==> config.mk <==
export PLATFORM = asap7
export DESIGN_NAME = bus_arbiter
export DESIGN_NICKNAME = d
export VERILOG_FILES = /design/src/rtl/bus_arbiter.sv
export SDC_FILE = /design/constraint.sdc
export NUM_CORES = 1
export LEC_CHECK = 0
export ABC_AREA = 1
export BUFFER_PORTS_ARGS = -buffer_cell BUFx2_ASAP7_75t_R
export CAP_MARGIN = 20
export CORE_UTILIZATION = 30
export CORNER = TC
export CTS_BUF_LIST = BUFx8_ASAP7_75t_R
export DETAILED_ROUTE_END_ITERATION = 6
export GPL_TIMING_DRIVEN = 0
export PLACE_DENSITY = 0.79
export SYNTH_ARGS = -nofsm -noshare
export SYNTH_HDL_FRONTEND = slang
export SYNTH_SLANG_ARGS = --single-unit
export TNS_END_PERCENT = 100
==> constraint.sdc <==
# times in ps, capacitances in fF
create_clock -name clk -period 320 [get_ports clk]
set_clock_uncertainty 15 [all_clocks]
set_input_delay 32 -clock clk [delete_from_list [all_inputs] [get_ports clk]]
set_output_delay 32 -clock clk [all_outputs]
set_load 5 [all_outputs]
==> src/rtl/bus_arbiter.sv <==
// Two-requester arbiter sharing one downstream memory bus, with round-robin or fixed
// priority and a forced release of transactions that stall past a cycle limit.
module bus_arbiter #(
    parameter int unsigned AddrBusWidth  = 32,
    parameter int unsigned BusWidth      = 32,
    parameter bit          RoundRobin    = 1'b1,
    parameter int unsigned TimeoutCycles = 255
) (
    input  logic                    clk,
    input  logic                    rst,
    input  logic [AddrBusWidth-1:0] m0_addr,
    input  logic [BusWidth-1:0]     m0_w_data,
    input  logic [BusWidth/8-1:0]   m0_w_sel,
    input  logic                    m0_re,
    input  logic                    m0_we,
    output logic [BusWidth-1:0]     m0_r_data,
    output logic                    m0_ready,
    output logic                    m0_r_data_valid,
    input  logic [AddrBusWidth-1:0] m1_addr,
    input  logic [BusWidth-1:0]     m1_w_data,
    input  logic [BusWidth/8-1:0]   m1_w_sel,
    input  logic                    m1_re,
    input  logic                    m1_we,
    output logic [BusWidth-1:0]     m1_r_data,
    output logic                    m1_ready,
    output logic                    m1_r_data_valid,
    output logic [AddrBusWidth-1:0] s_addr,
    output logic [BusWidth-1:0]     s_w_data,
    output logic [BusWidth/8-1:0]   s_w_sel,
    output logic                    s_re,
    output logic                    s_we,
    input  logic [BusWidth-1:0]     s_r_data,
    input  logic                    s_ready,
    input  logic                    s_r_data_valid,
    output logic [1:0]              grant,
    output logic                    timeout_err
);

    localparam bit          TimeoutEn = (TimeoutCycles > 0);
    localparam int unsigned CntWidth  = TimeoutEn ? $clog2(TimeoutCycles + 1) : 1;
    // Last count value before the limit; the cycle holding it is the final OWN cycle.
    localparam logic [CntWidth-1:0] LimitM1 =
        TimeoutEn ? CntWidth'(TimeoutCycles - 1) : '0;

    typedef enum logic [1:0] {StIdle, StOwn0, StOwn1} state_e;

    state_e              state;
    logic                last;
    logic [CntWidth-1:0] cnt;

    logic req0, req1;
    logic complete, abort;

    assign req0 = m0_re | m0_we;
    assign req1 = m1_re | m1_we;

    assign m0_r_data = s_r_data;
    assign m1_r_data = s_r_data;

    assign grant = {state == StOwn1, state == StOwn0};

    always_comb begin
        s_addr          = '0;
        s_w_data        = '0;
        s_w_sel         = '0;
        s_re            = 1'b0;
        s_we            = 1'b0;
        m0_ready        = 1'b0;
        m1_ready        = 1'b0;
        m0_r_data_valid = 1'b0;
        m1_r_data_valid = 1'b0;
        unique case (state)
            StOwn0: begin
                s_addr          = m0_addr;
                s_w_data        = m0_w_data;
                s_w_sel         = m0_w_sel;
                s_re            = m0_re;
                s_we            = m0_we;
                m0_ready        = s_ready & m0_we;
                m0_r_data_valid = s_r_data_valid & m0_re;
            end
            StOwn1: begin
                s_addr          = m1_addr;
                s_w_data        = m1_w_data;
                s_w_sel         = m1_w_sel;
                s_re            = m1_re;
                s_we            = m1_we;
                m1_ready        = s_ready & m1_we;
                m1_r_data_valid = s_r_data_valid & m1_re;
            end
            default: ;
        endcase
    end

    // s_re/s_we mirror the owner's request, so they double as completion and abort terms.
    assign complete = (s_re & s_r_data_valid) | (s_we & s_ready);
    assign abort    = ~s_re & ~s_we;

    always_ff @(posedge clk or posedge rst) begin
        if (rst) begin
            state       <= StIdle;
            last        <= 1'b1;
            cnt         <= '0;
            timeout_err <= 1'b0;
        end else begin
            timeout_err <= 1'b0;
            unique case (state)
                StIdle: begin
                    if (req1 && (!req0 || (RoundRobin && !last))) begin
                        state <= StOwn1;
                        last  <= 1'b1;
                        cnt   <= '0;
                    end else if (req0) begin
                        state <= StOwn0;
                        last  <= 1'b0;
                        cnt   <= '0;
                    end
                end
                StOwn0, StOwn1: begin
                    if (complete || abort) begin
                        state <= StIdle;
                    end else if (TimeoutEn && cnt == LimitM1) begin
                        state       <= StIdle;
                        timeout_err <= 1'b1;
                    end else if (TimeoutEn) begin
                        cnt <= cnt + 1'b1;
                    end
                end
                default: state <= StIdle;
            endcase
        end
    end

endmodule

==> impl_metrics.tcl, run 1 <==
set metrics [dict create \
    outcome "finished clean" \
    holdCritPathClass "in -> async" \
    numCtsBuffers 3 \
    worst_setup_path_end_kind "primary output" \
    rows 36 \
    ys_types 24 \
    place_congestion 0.584 \
    ys_seq_area_frac 0.157 \
    htreeDepth 1 \
    vias_per_cell 6.11 \
    tightest_slew_ps 107 \
    cp_data_required_time_ps 273 \
    drive_above_1_share 0.708 \
    grt_overflow 0 \
    cts_sinks 12 \
    cp-startpoint "state[0]" \
    die_h_um 11.8 \
    grt_pass1_vias 3924 \
    ir_worst_vdd_mv 4.82 \
    port_buffers 284 \
    critPathCapture "s_w_data[15]" \
    finalSetupTns_ps 0 \
    grt_use_m3 0.243 \
    rsz0062_at_grt "yes" \
    crit_family "buffers and inverters" \
    ys_warn_count 1 \
    dp_hpwl_mm 1.43 \
    setup_viol 0 \
    setup.worst_path.start_class "flip-flop" \
    final_util 0.591 \
    cp_slowest_cell "DFFASRHQNx1" \
    root_buffer "BUFx8" \
    syn_avg_cell_area_um2 0.109 \
    m2_usage 0.215 \
    die_w_um 11.8 \
    yosysMostFrequentCell "BUFx2" \
    start_util 0.304 \
    io_pins 317 \
    timing.rr.start "state[0]" \
    reg2reg_depth 11 \
    clock_latency_ps 43 \
    finalHoldWorstSlack_ps 14.5 \
    finalHoldViolations 0 \
    clk_pin_slew_ps 12 \
    avgRoutedWirePerCell_um 2.46 \
    fin_crit_ps 316 \
    synthTopCellsByCount "78 x BUFx2, 68 x AO22x1, 19 x NAND2x1, 18 x INVx1, 17 x NOR2x1" \
    track_usage 0.130 \
    drt_wl_total_mm 1.62 \
    path_buf_inv 6 \
    drcViolationCount 0 \
    fmax_ghz 3.16 \
    critical_path_class "reg -> out" \
    worstPathArrival_ps 269 \
    drt-pass1-iter-count 5 \
    grt_use_m4 0.0855 \
    area_delta_synth_final_pct 94.2 \
    crit_top_cell "BUFx6f" \
    slew_headroom 0.667 \
    die_area_um2 140 \
    r2r_slack_ps 6 \
    ys_ff_latch 12 \
    path_cells "BUFx3 > INVx4 > NAND2x2 > INVx3 > BUFx6f > BUFx12f > AO22x2 > BUFx6f" \
    grt_pass1_wl_mm 2.19 \
    async_reset_ff_frac 1.00 \
    ant_nets 0 \
    leakagePower_nw 49.1 \
    max_stage_delay_ps 66 \
    netlist.area_leader.share 0.309 \
    busiest_layer "M3" \
    syn_inst 266 \
    worst-path-stages 8 \
    regToRegEndpoint "cnt[1]" \
    drt_iter0_markers 22 \
    fin_crit_sh 0.988 \
    netlist_top_cells_area "AO22x1 31%, BUFx2 20%, DFFASRHQNx1 16%" \
    syn-cell-area_um2 28.9 \
    cts_buffer_depth 2 \
    n_antenna_cell 0 \
    ys.flop_type "DFFASRHQNx1" \
    cts_tree "built" \
    grt_max_degree 20 \
    cap_viol_max_count 0 \
    fin_nets 763 \
    cp_max_fo 10 \
    coreArea_um2 95.0 \
    vias 4018 \
    p_per_area_nw_per_um2 17200 \
    drv_slew 0 \
    yosysTopAreaCell "AO22x1" \
]
[state kept, by name (all words and copies together), names as in the netlist]
name,flops
cnt,8
last,1
state,2
timeout_err,1
[cells in the final DEF, fill, tap and decap left out, drive strengths merged]
cell	synthesis	routed
OAI21	9	9
AO21	7	7
NOR2	17	17
OAI22	1	1
DFFASRHQN	12	12
XNOR2	1	1
NOR3	1	1
AO22	68	68
NAND2	22	22
OR2	1	1
TIEHI	1	12
AND2	7	7
AOI21	8	8
NAND3	2	2
INV	22	22
BUF	79	388
OA21	4	4
AND3	4	4
[layer usage]
| metal | vias to the layer above | wire length (um) |
|---|---|---|
| M3 | 456 | 653 |
| M1 | 1496 | - |
| M5 | 0 | 263 |
| M6 | 0 | 0 |
| M2 | 1862 | 418 |
| M7 | - | 0 |
| M4 | 204 | 286 |
[through the flow]
| step | setup slack [ps] | std cells | total power [mW] | cell area, um2 |
|---|---|---|---|---|
| floorplan | 6.34 | 277 | 0.563 | 29.4 |
| global route | -4.49 | 658 | 1.00 | 56.1 |
| detailed placement | -24.8 | 633 | 0.790 | 52.2 |
| global placement | -22.1 | 633 | 0.788 | 52.2 |
| CTS | -4.49 | 647 | 0.906 | 54.3 |
| finish | 3.99 | 658 | 0.966 | 56.1 |
[cells by family after synthesis]
kind of cell           Yosys count  synth area share
XOR/XNOR                         1           0.00555
buffers and inverters          101             0.239
AO/OA/AOI/OAI                   97             0.418
AND/OR/NAND/NOR                 54             0.179
other                            1           0.00151
flip-flops                      12             0.157
[where the power goes]
part	internal (mW)	total (mW)	leakage, nW	switching (mW)
logic	0.357	0.858	46.4	0.501
clock network	0.0421	0.0585	0.955	0.0163
registers	0.0428	0.0496	1.79	0.00683
total	0.442	0.966	49.1	0.524
[worst reg2reg max path, stage delays in order (launching register included)]
cell and delay, ps:
DFFASRHQNx1 66, BUFx3 27, INVx4 8, BUFx3 21, NAND3x1 32, NAND2x2 19
NOR2x1 16, OAI21x1 20, AOI21x1 23, BUFx6f 25, NAND2x1 12, NAND2x1 11
[worst min path at each step]
stage                        to  depth (start not counted)  slack, ps      startpoint
floorplan                cnt[0]                          1         21             rst
global placement         cnt[7]                          2         44             rst
detailed placement       cnt[6]                          2         45             rst
CTS                 timeout_err                          4         15  s_r_data_valid
global route             cnt[6]                          3         17             rst
finish                   cnt[6]                          3         15             rst
[cell type report]
class,count,area [um2]
Clock buffer,4,0.700
Inverter,22,1.15
Multi-Input combinational cell,152,17.5
Sequential cell,12,4.55
Tap cell,72,2.10
Buffer,78,6.31
Timing Repair Buffer,306,23.3
Fill cell,531,38.9
Tie cell,12,0.525
[timing repair]
action                                  CTS  global route
setup buffers                            10            10
endpoints found under the setup margin   76            76
endpoints found under the hold margin    11             0
resized for setup                        31            32
gates cloned                              0             1
pin swaps                                 7             6
hold buffers                              1             0
No activity file was read; power rests on OpenSTA's default activity.
==> run 2: changes to the inputs <==
--- a/config.mk
+++ b/config.mk
@@ -11,9 +11,12 @@
 export CORE_UTILIZATION = 30
 export CORNER = TC
 export CTS_BUF_LIST = BUFx8_ASAP7_75t_R
+export CTS_CLUSTER_SIZE = 40
 export DETAILED_ROUTE_END_ITERATION = 6
 export GPL_TIMING_DRIVEN = 0
+export MAX_ROUTING_LAYER = M5
 export PLACE_DENSITY = 0.79
+export SETUP_SLACK_MARGIN = 30.0
 export SYNTH_ARGS = -nofsm -noshare
 export SYNTH_HDL_FRONTEND = slang
 export SYNTH_SLANG_ARGS = --single-unit
==> impl_metrics.tcl, run 2 (synthesized netlist as in run 1, its figures left out) <==
set metrics [dict create \
    outcome "finished clean" \
    die_h_um 11.8 \
    max_stage_delay_ps 53 \
    place_congestion 0.605 \
    reg2reg_depth 12 \
    nFillCells 496 \
    rows 36 \
    mostFrequentLayoutCell "BUFx2" \
    fin_crit_ps 307 \
    cp_data_required_time_ps 273 \
    regToRegEndpoint "cnt[2]" \
    pwr-share-seq 0.046 \
    critPathCapture "s_addr[8]" \
    dp_cells 633 \
    area_delta_synth_final_pct 103 \
    grt_overflow 0 \
    worst_setup_path_end_kind "primary output" \
    drt-pass1-iter-count 4 \
    io_pins 317 \
    critical_path_class "reg -> out" \
    largest-register "cnt" \
    cell_internal_pwr_uw 509 \
    leakagePower_nw 55.4 \
    cts_tree "built" \
    fin_nets 761 \
    grt_pass1_wl_mm 2.17 \
    pwr-share-comb 0.899 \
    cp-startpoint "state[1]" \
    p_sw_uw 546 \
    drt_iter0_markers 39 \
    avgRoutedWirePerCell_um 2.39 \
    seqCellArea_um2 4.55 \
    worstPathArrival_ps 260 \
    swShare 0.517 \
    ant_nets 0 \
    stdcell_area_um2 58.6 \
    track_usage 0.164 \
    fin_crit_sh 0.958 \
    dp_hpwl_mm 1.35 \
    clock_latency_ps 43 \
    largest_reg_flops 8 \
    htreeDepth 1 \
    holdCritPathClass "in -> async" \
    die_w_um 11.8 \
    numCtsBuffers 3 \
    coreArea_um2 95.0 \
    layout.cells.non_filler 656 \
    setup_viol 0 \
    cp_max_fo 10 \
    reg_top3 "cnt: 8 flops, state: 2 flops" \
    timing.rr.start "state[1]" \
    n_antenna_cell 0 \
    drv_slew 0 \
    die_area_um2 140 \
    finalSetupTns_ps 0 \
    port_buffers 284 \
    r2r_slack_ps 18 \
    total_power_mw 1.05 \
    cts_buffer_depth 2 \
    path_cells "BUFx3 > INVx3 > NAND2x2 > INVx3 > BUFx6f > BUFx6f > AO22x1 > BUFx3" \
    p_per_area_nw_per_um2 18000 \
    clk_pin_slew_ps 12 \
    grt_pass1_vias 3954 \
    fmax_ghz 3.26 \
    cap_viol_max_count 0 \
    start_util 0.304 \
    root_buffer "BUFx8" \
    multi_input_area_um2 18.2 \
    grt_max_degree 13 \
    drt_wl_total_mm 1.57 \
    cts_sinks 12 \
    slew_headroom 0.665 \
    drive_above_1_share 0.753 \
    tightest_slew_ps 107 \
    setup.worst_path.start_class "flip-flop" \
    vias_per_cell 6.14 \
    cp_slowest_cell "DFFASRHQNx1" \
    power_frac_clock 0.055 \
    ir_worst_vdd_mv 6.03 \
    vias 4027 \
    dpl-instance-area_um2 52.3 \
    rsz0062_at_grt "yes" \
    final_cell_mix "302 x BUFx2, 44 x BUFx3, 43 x AO22x1" \
    drcViolationCount 0 \
    finalHoldViolations 0 \
]
==> run 2: cell types whose count changed in the layout (fill, tap and decap cells not counted), sizes merged <==
cell,change
BUF,-2
==> run 2: critical path, delay by kind of cell (launching register included) <==
kind	cells	cell delay, ps
DFF	1	53
and+or+nand+nor	1	14
buffers and inverters	6	117
AOI/OAI and AO/OA	1	28
==> run 2: timing repair <==
item	in CTS	in global routing
gates resized for setup	135	16
hold endpoints to repair	11	0
hold buffers	1	0
endpoints found under the setup margin	80	81
setup buffers	16	2
pin swaps	13	8
==> run 2: worst min-delay path by stage <==
stage	from	end	slack [ps]	cells after the start
floorplan	rst	cnt[0]	21	1
global placement	rst	cnt[0]	45	2
detailed placement	rst	cnt[0]	45	2
CTS	rst	cnt[0]	15	3
global route	rst	cnt[0]	16	3
finish	rst	cnt[0]	14	3
==> run 2: final cells by class <==
| type | instances | share of cell area |
|---|---|---|
| Timing Repair Buffer | 303 | 0.423 |
| Multi-Input combinational cell | 152 | 0.310 |
| Buffer | 79 | 0.113 |
| Sequential cell | 12 | 0.0777 |
| Tap cell | 72 | 0.0358 |
| Inverter | 22 | 0.0199 |
| Clock buffer | 4 | 0.0119 |
| Tie cell | 12 | 0.00896 |
==> run 2: layer usage <==
layer	track usage	part of all wire	vias up	wire (um)
M1	-	-	1492	-
M2	0.219	0.27	1905	425
M3	0.252	0.43	416	676
M4	0.0715	0.16	214	256
M5	0.0798	0.14	0	212
M6	-	0	0	0
M7	-	0	-	0
==> run 2: metrics by stage <==
stage,utilization,hold slack (ps),setup WS [ps]
CTS,0.610,14.8,13.5
global placement,0.551,44.6,-23.6
floorplan,-,21.2,6.34
global route,0.616,16.1,7.25
finish,0.616,14.1,13.4
detailed placement,0.551,45.0,-22.8
==> run 2: power groups by stage <==
stage | Clock (mW) | Combinational, mW | Sequential (mW)
after global routing | 0.0608 | 0.978 | 0.0489
after CTS | 0.0591 | 0.927 | 0.0485
after detailed placement | 0 | 0.738 | 0.0569
after global placement | 0 | 0.736 | 0.0565
final | 0.0585 | 0.948 | 0.0485
after floorplan | 0 | 0.516 | 0.0553
==> run 3: changes to the inputs <==
--- a/config.mk
+++ b/config.mk
@@ -15,8 +15,9 @@
 export DETAILED_ROUTE_END_ITERATION = 6
 export GPL_TIMING_DRIVEN = 0
 export MAX_ROUTING_LAYER = M5
-export PLACE_DENSITY = 0.79
+export PLACE_DENSITY = 0.83
 export SETUP_SLACK_MARGIN = 30.0
+export SLEW_MARGIN = 15
 export SYNTH_ARGS = -nofsm -noshare
 export SYNTH_HDL_FRONTEND = slang
 export SYNTH_SLANG_ARGS = --single-unit
==> impl_metrics.tcl, run 3 (synthesized netlist as in run 1, its figures left out) <==
set metrics [dict create \
    outcome "finished clean" \
    grt_overflow 0 \
    grt_pass1_wl_mm 2.26 \
    fin_crit_sh 0.987 \
    tightest_slew_ps 110 \
    max_stage_delay_ps 56 \
    numCtsBuffers 3 \
    cts_sinks 12 \
    regToRegEndpoint "cnt[1]" \
    p_per_area_nw_per_um2 18300 \
    busiest_layer "M3" \
    clock_latency_ps 43 \
    dp_hpwl_mm 1.34 \
    port_buffers 284 \
    start_util 0.304 \
    cp_max_fo 6 \
    r2r_slack_ps 8 \
    fin_nets 773 \
    cts_buffer_depth 2 \
    path_buf_inv 6 \
    cp_data_required_time_ps 273 \
    worstPathArrival_ps 269 \
    setup.worst_path.start_class "flip-flop" \
    nFillCells 461 \
    ir_worst_vdd_mv 6.40 \
    dp_worst_setup_slack_ps -19.7 \
    grt_use_m3 0.264 \
    mostFrequentLayoutCell "BUFx2" \
    reg2reg_depth 11 \
    track_usage 0.172 \
    worst_setup_path_end_kind "primary output" \
    fin_crit_ps 316 \
    drt_iter0_markers 24 \
    io_pins 317 \
    htreeDepth 1 \
    timing.rr.start "state[1]" \
    rows 36 \
    fmax_ghz 3.17 \
    place_congestion 0.617 \
    m2_usage 0.231 \
    ant_nets 0 \
    cp_slowest_cell "DFFASRHQNx1" \
    crit_top_cell "BUFx6f" \
    rsz0062_at_grt "yes" \
    slew_headroom 0.657 \
    crit_family "buffers and inverters" \
    grt_max_degree 13 \
    grt_use_m4 0.0637 \
    clk_pin_slew_ps 12 \
    leakagePower_nw 56.7 \
    coreArea_um2 95.0 \
    avgRoutedWirePerCell_um 2.49 \
    setup_viol 0 \
    reg_top3 "cnt: 8 flops, state: 2 flops" \
    grt_pass1_vias 4029 \
    cts_tree "built" \
    drive_above_1_share 0.750 \
    vias 4204 \
    die_area_um2 140 \
    drt-pass1-iter-count 3 \
    worst_slack_ps 4.31 \
    critical_path_class "reg -> out" \
    n_antenna_cell 0 \
    finalHoldViolations 0 \
    area_delta_synth_final_pct 106 \
    cap_viol_max_count 0 \
    die_h_um 11.8 \
    final_cell_mix "302 x BUFx2, 53 x BUFx3, 46 x AO22x1" \
    largest-register "cnt" \
    holdCritPathClass "in -> async" \
    vias_per_cell 6.30 \
    root_buffer "BUFx8" \
    drcViolationCount 0 \
    drt_wl_total_mm 1.66 \
    die_w_um 11.8 \
    finalSetupTns_ps 0 \
    largest_reg_flops 8 \
    cp-startpoint "state[1]" \
    drv_slew 0 \
    path_cells "BUFx3 > BUFx6f > NAND2x2 > INVx3 > BUFx6f > BUFx12f > AO22x2 > BUFx6f" \
]
run 3: changes by cell type in the layout (fill, tap and decap cells not counted), moves of 3 or more:
cell	delta
BUFx3	+9
BUFx4f	+3
NAND2x2	-5
AO22x2	-3
NAND2x1	+5
AO22x1	+3
run 3: worst max path at each step:
| stage | to | slack [ps] | cells after the start |
|---|---|---|---|
| after floorplan | cnt[1] | 6 | 8 |
| after global routing | s_w_data[18] | -2 | 8 |
| after detailed placement | s_w_data[13] | -20 | 7 |
| after CTS | s_w_data[13] | 12 | 8 |
| final | s_w_data[18] | 4 | 8 |
| after global placement | s_w_data[13] | -20 | 7 |
run 3: power breakdown:
part | leakage, nW | total, mW | internal [mW] | switching [mW]
clock | 0.716 | 0.0472 | 0.0318 | 0.0155
combinational | 54.2 | 0.996 | 0.459 | 0.536
sequential | 1.79 | 0.0492 | 0.0428 | 0.00638
total | 56.7 | 1.09 | 0.534 | 0.558
run 3: worst min-delay path, delay by kind of cell:
kind	cells	cell delay, ps
buf+inv	3	75
run 3: per-layer routing:
metal | wire (um) | up-vias
M1 | - | 1514
M2 | 434 | 2001
M3 | 735 | 473
M4 | 257 | 216
M5 | 233 | 0
M6 | 0 | 0
M7 | 0 | -
run 3: area by class of cell:
type	count	area, um2	area share
plain buffers	79	6.55	0.110
clock buffers	3	0.525	0.00881
inverters	22	1.15	0.0193
multi-input cells	152	18.1	0.304
flip-flops and latches	12	4.55	0.0764
well taps	72	2.10	0.0353
tie cells	12	0.525	0.00881
repair buffers	315	26.1	0.438
run 3: repair_timing:
action	CTS	global route
gates resized for setup	140	12
endpoints found under the hold margin	5	0
hold buffers	1	0
gates cloned	4	1
pin swaps	12	12
endpoints found under the setup margin	78	81
setup buffers	23	2
run 3: metrics by stage:
step                      instances  power (mW)  hold slack, ps   util  area, um2
after global routing            667        1.12            17.8  0.627       59.5
after global placement          633       0.791            44.0  0.551       52.3
after CTS                       664        1.06            16.3  0.619       58.8
final                           667        1.09            15.2  0.627       59.5
after floorplan                 277       0.571            21.2      -       29.5
after detailed placement        633       0.796            46.0  0.551       52.3
